### src/rtl/xmul_mpmul_seq_if.sv
// Request/response bundle of the shared xmul unit.
// The master issues requests and receives responses.
interface xmul_mpmul_seq_if;
  logic        req_valid;
  logic        req_dw;
  logic [5:0]  req_fn;
  logic [4:0]  req_tag;
  logic [63:0] req_in1;
  logic [63:0] req_in2;
  logic [63:0] req_in3;
  logic [63:0] resp_data;
  logic [4:0]  resp_tag;

  modport master (
    output req_valid, req_dw, req_fn, req_tag,
    output req_in1, req_in2, req_in3,
    input  resp_data, resp_tag
  );

  modport slave (
    input  req_valid, req_dw, req_fn, req_tag,
    input  req_in1, req_in2, req_in3,
    output resp_data, resp_tag
  );
endinterface

### src/rtl/xmul_mpmul_seq.sv
// 256x256->512 multiply sequencer on the shared xmul unit.
// Core requests have strict priority; sequencer fills idle slots.
module xmul_mpmul_seq #(
  parameter logic [4:0] SEQ_TAG  = 5'd31,
  parameter logic [5:0] FN_MADDL = 6'd50,
  parameter logic [5:0] FN_MADDH = 6'd51
) (
  input  logic          clock,
  input  logic          reset,
  input  logic          start,
  input  logic [255:0]  opa,
  input  logic [255:0]  opb,
  output logic          busy,
  output logic          done,
  output logic [511:0]  prod,
  xmul_mpmul_seq_if.slave  core,
  xmul_mpmul_seq_if.master mul
);
  typedef enum logic [1:0] {
    IDLE, ISSUE, DRAIN, DONE
  } state_t;

  state_t        state;
  logic [255:0]  a_q, b_q;
  logic [63:0]   p [8];
  logic [63:0]   carry, lo_r;
  logic [4:0]    iss_cnt, cap_cnt;
  logic          v1, v2;

  logic          grant, cap, cap_last;
  logic [1:0]    ii, ij, ci, cj;
  logic [2:0]    isum, csum, crow;
  logic [64:0]   s;
  logic [63:0]   hi_c;

  assign grant = (state == ISSUE) && !core.req_valid;
  assign ii    = iss_cnt[4:3];
  assign ij    = iss_cnt[2:1];
  assign isum  = {1'b0, ii} + {1'b0, ij};

  assign cap      = v2 && (mul.resp_tag == SEQ_TAG);
  assign cap_last = cap && (cap_cnt == 5'd31);
  assign ci       = cap_cnt[4:3];
  assign cj       = cap_cnt[2:1];
  assign csum     = {1'b0, ci} + {1'b0, cj};
  assign crow     = {1'b0, ci} + 3'd4;
  assign s        = {1'b0, lo_r} + {1'b0, carry};
  assign hi_c     = mul.resp_data + {63'd0, s[64]};

  assign prod = {p[7], p[6], p[5], p[4],
                 p[3], p[2], p[1], p[0]};

  assign core.resp_data = mul.resp_data;
  assign core.resp_tag  = mul.resp_tag;

  always_comb begin
    mul.req_valid = core.req_valid;
    mul.req_dw    = core.req_dw;
    mul.req_fn    = core.req_fn;
    mul.req_tag   = core.req_tag;
    mul.req_in1   = core.req_in1;
    mul.req_in2   = core.req_in2;
    mul.req_in3   = core.req_in3;
    if (grant) begin
      mul.req_valid = 1'b1;
      mul.req_dw    = 1'b1;
      mul.req_fn    = iss_cnt[0] ? FN_MADDH
                                 : FN_MADDL;
      mul.req_tag   = SEQ_TAG;
      mul.req_in1   = a_q[{ij, 6'd0} +: 64];
      mul.req_in2   = b_q[{ii, 6'd0} +: 64];
      mul.req_in3   = p[isum];
    end
  end

  always_ff @(posedge clock) begin
    if (reset) begin
      state   <= IDLE;
      busy    <= 1'b0;
      done    <= 1'b0;
      a_q     <= '0;
      b_q     <= '0;
      carry   <= '0;
      lo_r    <= '0;
      iss_cnt <= '0;
      cap_cnt <= '0;
      v1      <= 1'b0;
      v2      <= 1'b0;
      for (int k = 0; k < 8; k++) p[k] <= '0;
    end else begin
      done <= 1'b0;
      v1   <= grant;
      v2   <= v1;
      if (grant) iss_cnt <= iss_cnt + 5'd1;
      if (cap) begin
        cap_cnt <= cap_cnt + 5'd1;
        if (!cap_cnt[0]) begin
          lo_r <= mul.resp_data;
        end else begin
          p[csum] <= s[63:0];
          // row end: final carry becomes the new top limb
          if (cj == 2'd3) begin
            p[crow] <= hi_c;
            carry   <= '0;
          end else begin
            carry <= hi_c;
          end
        end
      end
      unique case (state)
        IDLE: if (start) begin
          state   <= ISSUE;
          busy    <= 1'b1;
          a_q     <= opa;
          b_q     <= opb;
          carry   <= '0;
          iss_cnt <= '0;
          cap_cnt <= '0;
          for (int k = 0; k < 8; k++) p[k] <= '0;
        end
        ISSUE: if (grant && iss_cnt == 5'd31)
          state <= DRAIN;
        DRAIN: if (cap_last) begin
          state <= DONE;
          busy  <= 1'b0;
          done  <= 1'b1;
        end
        DONE: state <= IDLE;
      endcase
    end
  end
endmodule

### src/flat_wrapper.sv
// flat-port wrapper written by rule: the top's interface ports become plain ports
module xmul_mpmul_seq_flat 
#(
  parameter logic [4:0] SEQ_TAG  = 5'd31,
  parameter logic [5:0] FN_MADDL = 6'd50,
  parameter logic [5:0] FN_MADDH = 6'd51
)
  (clock, reset, start, opa, opb, busy, done, prod, core_req_valid, core_req_dw, core_req_fn, core_req_tag, core_req_in1, core_req_in2, core_req_in3, core_resp_data, core_resp_tag, mul_req_valid, mul_req_dw, mul_req_fn, mul_req_tag, mul_req_in1, mul_req_in2, mul_req_in3, mul_resp_data, mul_resp_tag);
  xmul_mpmul_seq_if core_i ();
  xmul_mpmul_seq_if mul_i ();
  input  logic clock;
  input  logic reset;
  input  logic start;
  input  logic [255:0] opa;
  input  logic [255:0] opb;
  output logic busy;
  output logic done;
  output logic [511:0] prod;
  input wire logic [$bits(core_i.req_valid)-1:0] core_req_valid;
  input wire logic [$bits(core_i.req_dw)-1:0] core_req_dw;
  input wire logic [$bits(core_i.req_fn)-1:0] core_req_fn;
  input wire logic [$bits(core_i.req_tag)-1:0] core_req_tag;
  input wire logic [$bits(core_i.req_in1)-1:0] core_req_in1;
  input wire logic [$bits(core_i.req_in2)-1:0] core_req_in2;
  input wire logic [$bits(core_i.req_in3)-1:0] core_req_in3;
  output wire logic [$bits(core_i.resp_data)-1:0] core_resp_data;
  output wire logic [$bits(core_i.resp_tag)-1:0] core_resp_tag;
  output wire logic [$bits(mul_i.req_valid)-1:0] mul_req_valid;
  output wire logic [$bits(mul_i.req_dw)-1:0] mul_req_dw;
  output wire logic [$bits(mul_i.req_fn)-1:0] mul_req_fn;
  output wire logic [$bits(mul_i.req_tag)-1:0] mul_req_tag;
  output wire logic [$bits(mul_i.req_in1)-1:0] mul_req_in1;
  output wire logic [$bits(mul_i.req_in2)-1:0] mul_req_in2;
  output wire logic [$bits(mul_i.req_in3)-1:0] mul_req_in3;
  input wire logic [$bits(mul_i.resp_data)-1:0] mul_resp_data;
  input wire logic [$bits(mul_i.resp_tag)-1:0] mul_resp_tag;
  assign core_i.req_valid = core_req_valid;
  assign core_i.req_dw = core_req_dw;
  assign core_i.req_fn = core_req_fn;
  assign core_i.req_tag = core_req_tag;
  assign core_i.req_in1 = core_req_in1;
  assign core_i.req_in2 = core_req_in2;
  assign core_i.req_in3 = core_req_in3;
  assign core_resp_data = core_i.resp_data;
  assign core_resp_tag = core_i.resp_tag;
  assign mul_req_valid = mul_i.req_valid;
  assign mul_req_dw = mul_i.req_dw;
  assign mul_req_fn = mul_i.req_fn;
  assign mul_req_tag = mul_i.req_tag;
  assign mul_req_in1 = mul_i.req_in1;
  assign mul_req_in2 = mul_i.req_in2;
  assign mul_req_in3 = mul_i.req_in3;
  assign mul_i.resp_data = mul_resp_data;
  assign mul_i.resp_tag = mul_resp_tag;
  xmul_mpmul_seq #(.SEQ_TAG(SEQ_TAG), .FN_MADDL(FN_MADDL), .FN_MADDH(FN_MADDH)) u_core (.clock(clock), .reset(reset), .start(start), .opa(opa), .opb(opb), .busy(busy), .done(done), .prod(prod), .core(core_i), .mul(mul_i));
endmodule
### config.mk
export PLATFORM = ihp-sg13g2
export DESIGN_NAME = xmul_mpmul_seq_flat
export DESIGN_NICKNAME = d
export VERILOG_FILES = /design/src/rtl/xmul_mpmul_seq_if.sv /design/src/rtl/xmul_mpmul_seq.sv /design/src/flat_wrapper.sv
export SDC_FILE = /design/constraint.sdc
export NUM_CORES = 2
export LEC_CHECK = 0
export BUFFER_PORTS_ARGS = -buffer_cell sg13g2_buf_2
export CAP_MARGIN = 20
export CORE_AREA = 22 22 512 515
export DETAILED_ROUTE_END_ITERATION = 16
export DIE_AREA = 0 0 534 537
export PLACE_DENSITY = 0.73
export RECOVER_POWER = 100
export SYNTH_ARGS = -nofsm -noshare
export SYNTH_HDL_FRONTEND = slang
export SYNTH_SLANG_ARGS = --single-unit
### constraint.sdc
create_clock -name clock -period 3.95 [get_ports clock]
set_input_delay 0 -clock clock [delete_from_list [all_inputs] [get_ports clock]]
set_output_delay 0 -clock clock [all_outputs]
set_load 0.05 [all_outputs]
[Yosys cells after proc, flatten, opt, wreduce, memory -nomap -nowiden]
Memory sizes are Yosys's and may differ from the RTL's.
Index checks and enable logic that the tools add are counted.
Cells by class
  shift-type cells: 2
  add/sub/neg operators: 7
  multiplexer cells: 56
  reductions and logical operators: 14
  equal/unequal tests: 21
  bitwise logic cells: 43
Operators with widths (number)
  64-bit 2-to-1 mux: 18
  256-bit by 9-bit variable part select with 64-bit output: 2
  64-bit OR reduction: 2
  64-bit by 64-bit adder with 65-bit output: 1
  64-bit by 1-bit adder with 64-bit output: 1
  5-bit 2-to-1 mux: 7
  3-bit equality test, second input constant: 11
  1-bit 2-to-1 mux: 23
  1-bit bitwise AND: 22
  5-bit equality test, second input constant: 3
  1-bit inverter: 13
  5-bit by 1-bit adder with 5-bit output, second input constant: 2
  1-bit bitwise OR: 8
  2-bit case mux with 4 select lines: 1
  2-bit by 2-bit adder with 3-bit output: 2
  2-bit equality test, second input constant: 3
  2-bit 2-to-1 mux: 3
  3-bit 2-to-1 mux: 2
  6-bit 2-to-1 mux: 1
  3-bit AND reduction: 2
  1-bit logical AND: 4
  2-bit != test, second input constant: 2
  2-bit AND reduction: 2
  2-bit by 3-bit adder with 3-bit output, second input constant: 1
  other kinds (7): 7
Storage, ports and cells
  RAM bits: 512
  flip-flop bits (word level): 656
  memories kept: 1
  word-level logic and storage cells: 155
  input port bits: 789
Memory list
  u_core.p: words 8, bits a word 64, rd ports 9, clocked after Yosys merged registers in 0, wr ports 8, RTL line xmul_mpmul_seq.sv:25  | logic [63:0] p [8];

[Depth between registers and ports, before layout]
  depth after elaboration: 15
  depth in mapped cells: 19
  depth with buffers taken out: 12

[Worst setup path after synthesis]
OpenSTA, ideal clock, no wires.
  kind: register to register
  start: register u_core.lo_r[7]
  end: memory u_core.p[6][42]
  arrival: 2.075 ns
  path slack: 1.757 ns
  data required time: 3.832 ns
  period minus slack after synthesis: 2.193 ns
  stages on the path, launching flop included: 19
  path through: dfrbpq_1 > buf_2 > or2_1 > buf_1 > a21o_1 > nor4_1 > nand4_1 > and2_1 > buf_2 > a221oi_1 > o21ai_1 > buf_2 > buf_4 > nand4_1 > nand4_1 > or4_1 > buf_4 > o21ai_1 > a21o_1
RTL lines
  from (decl): RTL line xmul_mpmul_seq.sv:26  | logic [63:0] carry, lo_r;
  from (signal assigned): RTL line xmul_mpmul_seq.sv:98  | lo_r <= mul.resp_data;
  to (decl): RTL line xmul_mpmul_seq.sv:25

[Worst setup path in the final report]
  start: register u_core.iss_cnt[4]
  end: output mul_req_in3[42]
Between the ends
  longest elaborated chain between the ends: 3
Ends and longest elaborated chain
  from (decl): RTL line xmul_mpmul_seq.sv:27  | logic [4:0] iss_cnt, cap_cnt;
  from (signal assigned): RTL line xmul_mpmul_seq.sv:94  | if (grant) iss_cnt <= iss_cnt + 5'd1;
  2-bit by 2-bit adder with 3-bit output: RTL line xmul_mpmul_seq.sv:39  | assign isum = {1'b0, ii} + {1'b0, ij};
  memory 8 x 64 bit
  64-bit 2-to-1 mux: RTL line xmul_mpmul_seq.sv:64  | if (grant) begin
  to (decl): RTL line flat_wrapper.sv:34  | output wire logic [$bits(mul_i.req_in3)-1:0] mul_req_in3;
No other way between the ends.

==> results.json <==
{
  "layout_min_cycle_time_ns": 3.52,
  "dieWidth_um": 534,
  "area_delta_synth_final_pct": 34.0,
  "clock_path_buffers": 4,
  "die_h_um": 537,
  "drt-total-wl_um": 447000,
  "fin_nets": 11325,
  "vias_per_cell": 6.71,
  "n_fill_cell": 11561,
  "coreArea_um2": 241000,
  "finalHoldViolations": 0,
  "cts_sinks": 1168,
  "ys_seq_area_frac": 0.493,
  "place_area_um2": 138000,
  "path_clk_slew_ns": 0.03,
  "rsz0062_at_grt": "false",
  "fin_util": 0.647,
  "clk_latency_ns": 0.44,
  "grt_remaining_overflow": 0,
  "maxCapViolCount": 0,
  "worst_pin_slew_ns": 1.15,
  "ys.flop_type": "dfrbpq_1",
  "drv_fanout": 1,
  "grt_use_total": 0.193,
  "drt.antenna.violating_nets": 0,
  "period_share": 0.891,
  "setup_tns_ns": 0,
  "synth-warning-count": 1,
  "yosysUniqueCellTypes": 36,
  "peakVddDrop_mv": 13.2,
  "tap_cells": 0,
  "crit_start": "u_core.iss_cnt[4]",
  "place_congestion": 0.711,
  "grt_pass1_vias": 66649,
  "skew_ns": 0.0198,
  "cp-end-kind": "primary output",
  "finish.instance_area_um2": 156000,
  "port_buffers": 1576,
  "setup_viol": 0,
  "worstPathMaxFanout": 8,
  "netlist_area_um2": 116000,
  "grt_first_pass_wirelength_um": 612000,
  "drive_above_1_share": 0.0985,
  "startpoint_type": "flop",
  "cp.required_ns": 3.95,
  "pin_count": 1577,
  "hp-start": "opa[231]",
  "violations": "max-fanout violations",
  "synth.avg_cell_area_um2": 16.3,
  "rr_startpoint": "u_core.lo_r[28]",
  "cts_buffers": 195,
  "cts_root_buffer": "buf_16",
  "status": "complete, but fails checks",
  "grt_antenna_before_repair": 6,
  "dp_hpwl_um": 349000,
  "ys_ff_latch": 1168,
  "htreeDepth": 5,
  "critPathArrivalTime_ns": 3.52,
  "grt_max_degree": 17,
  "hp-class": "input port to flop",
  "slew_headroom": 0.542,
  "cts_resized": 0,
  "rows": 130,
  "drtIter0Drc": 7733,
  "start_util": 0.483,
  "postCtsSetupBuffers": 0,
  "p_leak_uw": 6.42,
  "synthCells": 7126,
  "slew_violations": 0,
  "critPathKind": "flop to primary output",
  "dieArea_um2": 287000,
  "max_freq_ghz": 0.284,
  "vias": 70741,
  "drc_errors": 0,
  "dr.pass1.iters": 5,
  "power.density_nw_per_um2": 196,
  "wl_per_cell_um": 42.4,
  "cts_tree": "done"
}
-- area by class of cell --
| class | count | area (um^2) | share of cell area |
|---|---|---|---|
| Clock buffer | 209 | 9480 | 0.0609 |
| Multi-Input combinational cell | 4925 | 51300 | 0.329 |
| Antenna cell | 2 | 10.9 | 0.0000700 |
| Tie cell | 1168 | 8480 | 0.0545 |
| Sequential cell | 1168 | 57200 | 0.368 |
| Timing Repair Buffer | 2985 | 28700 | 0.184 |
| Inverter | 93 | 506 | 0.00325 |
-- critical path, cell delays in order, from the launching register on --
cell      delay, ns
dfrbpq_1       0.30
inv_1          0.34
nor2_1         0.29
a21oi_1        0.48
buf_1          0.47
buf_8          0.22
buf_1          0.28
mux4_1         0.32
o21ai_1        0.12
o21ai_1        0.10
buf_2          0.16
-- Yosys cell counts, drive strengths merged, types with 113 or more instances --
| cell type | count | area, um^2 |
|---|---|---|
| nand2 | 1423 | 10300 |
| dfrbpq | 1168 | 57200 |
| buf | 939 | 7120 |
| o21ai | 843 | 7650 |
| a21oi | 724 | 6570 |
| nand3 | 436 | 3960 |
| a22oi | 259 | 2810 |
| mux4 | 192 | 7320 |
| nor2 | 144 | 1050 |
| mux2 | 138 | 2500 |
| xnor2 | 123 | 1790 |
| xor2 | 122 | 1770 |
| nand2b | 113 | 1030 |
-- cells in the final DEF (no fill, tap or decap), types with 4 or more instances in the layout --
cell,instances
xnor2_1,123
nand4_1,69
nor3_1,49
nor2b_1,15
or2_1,36
a21oi_1,724
nand2_1,1423
inv_1,93
nor2_1,142
nand3_1,436
dfrbpq_1,1168
a21o_1,69
buf_16,209
mux4_1,192
a22oi_1,259
dlygate4sd3_1,603
xor2_1,122
and4_1,10
tiehi,1168
a221oi_1,29
and3_1,16
or4_1,4
mux2_1,138
buf_2,818
nand3b_1,8
and2_1,78
buf_1,1558
or3_1,4
nor4_1,17
o21ai_1,843
nand2b_1,113
buf_4,5
-- repair_timing --
action / in CTS / in global routing
endpoints found under the setup margin: 0 / 0
hold endpoints to repair: 876 / 0
hold buffers: 603 / 0
-- power by group --
group	switching (uW)	internal, uW
Sequential	115	16400
Combinational	1470	903
Clock	3880	7700
-- path summary, 6_finish.rpt --
path	endpoint	slack (ns)	depth (start not counted)
worst max-delay path	mul_req_in3[42]	0.43	10
worst min-delay path	u_core.a_q[231]	0.13	4
worst max register to register	u_core.carry[2]	0.52	15
worst min register to register	u_core.v2	0.26	1
-- through the flow --
stage	setup slack [ns]	total power, uW	hold slack [ns]	cells
after global routing	0.177	30900	0.0125	10550
after detailed placement	0.765	18500	0.173	9736
after CTS	0.522	30200	0.000189	10548
after global placement	0.851	18400	0.175	9736
after floorplan	1.76	17700	0.106	8293
final	0.432	30500	0.125	10550
-- cell families (layout without fill, tap and decap cells) --
kind of cell | Yosys count | after routing | share of synthesized area
AOI/OAI and AO/OA | 1924 | 1924 | 0.158
xor gates and xnor gates | 245 | 245 | 0.0306
buffers and inverters | 1032 | 3287 | 0.0656
DFF | 1168 | 1168 | 0.493
muxes | 330 | 330 | 0.0846
other | 1 | 1170 | 0.0000625
and+or+nand+nor | 2426 | 2426 | 0.169
-- registers in the layout, indices dropped and copies added, names as in the netlist, 2 cells and up --
register / flops
u_core.a_q: 256
u_core.b_q: 256
u_core.cap_cnt: 5
u_core.carry: 64
u_core.iss_cnt: 5
u_core.lo_r: 64
u_core.p: 512
u_core.state: 2
-- layer usage --
metal	routed length, um	vias to the layer above	share of wire	global-route usage
Metal5	2330	-	0.0052	0.00126
Metal3	198000	5135	0.44	0.307
Metal4	50900	243	0.11	0.0359
Metal1	-	31331	-	-
Metal2	196000	34032	0.44	0.444
Note: power is estimated with default switching activity, not from simulation.
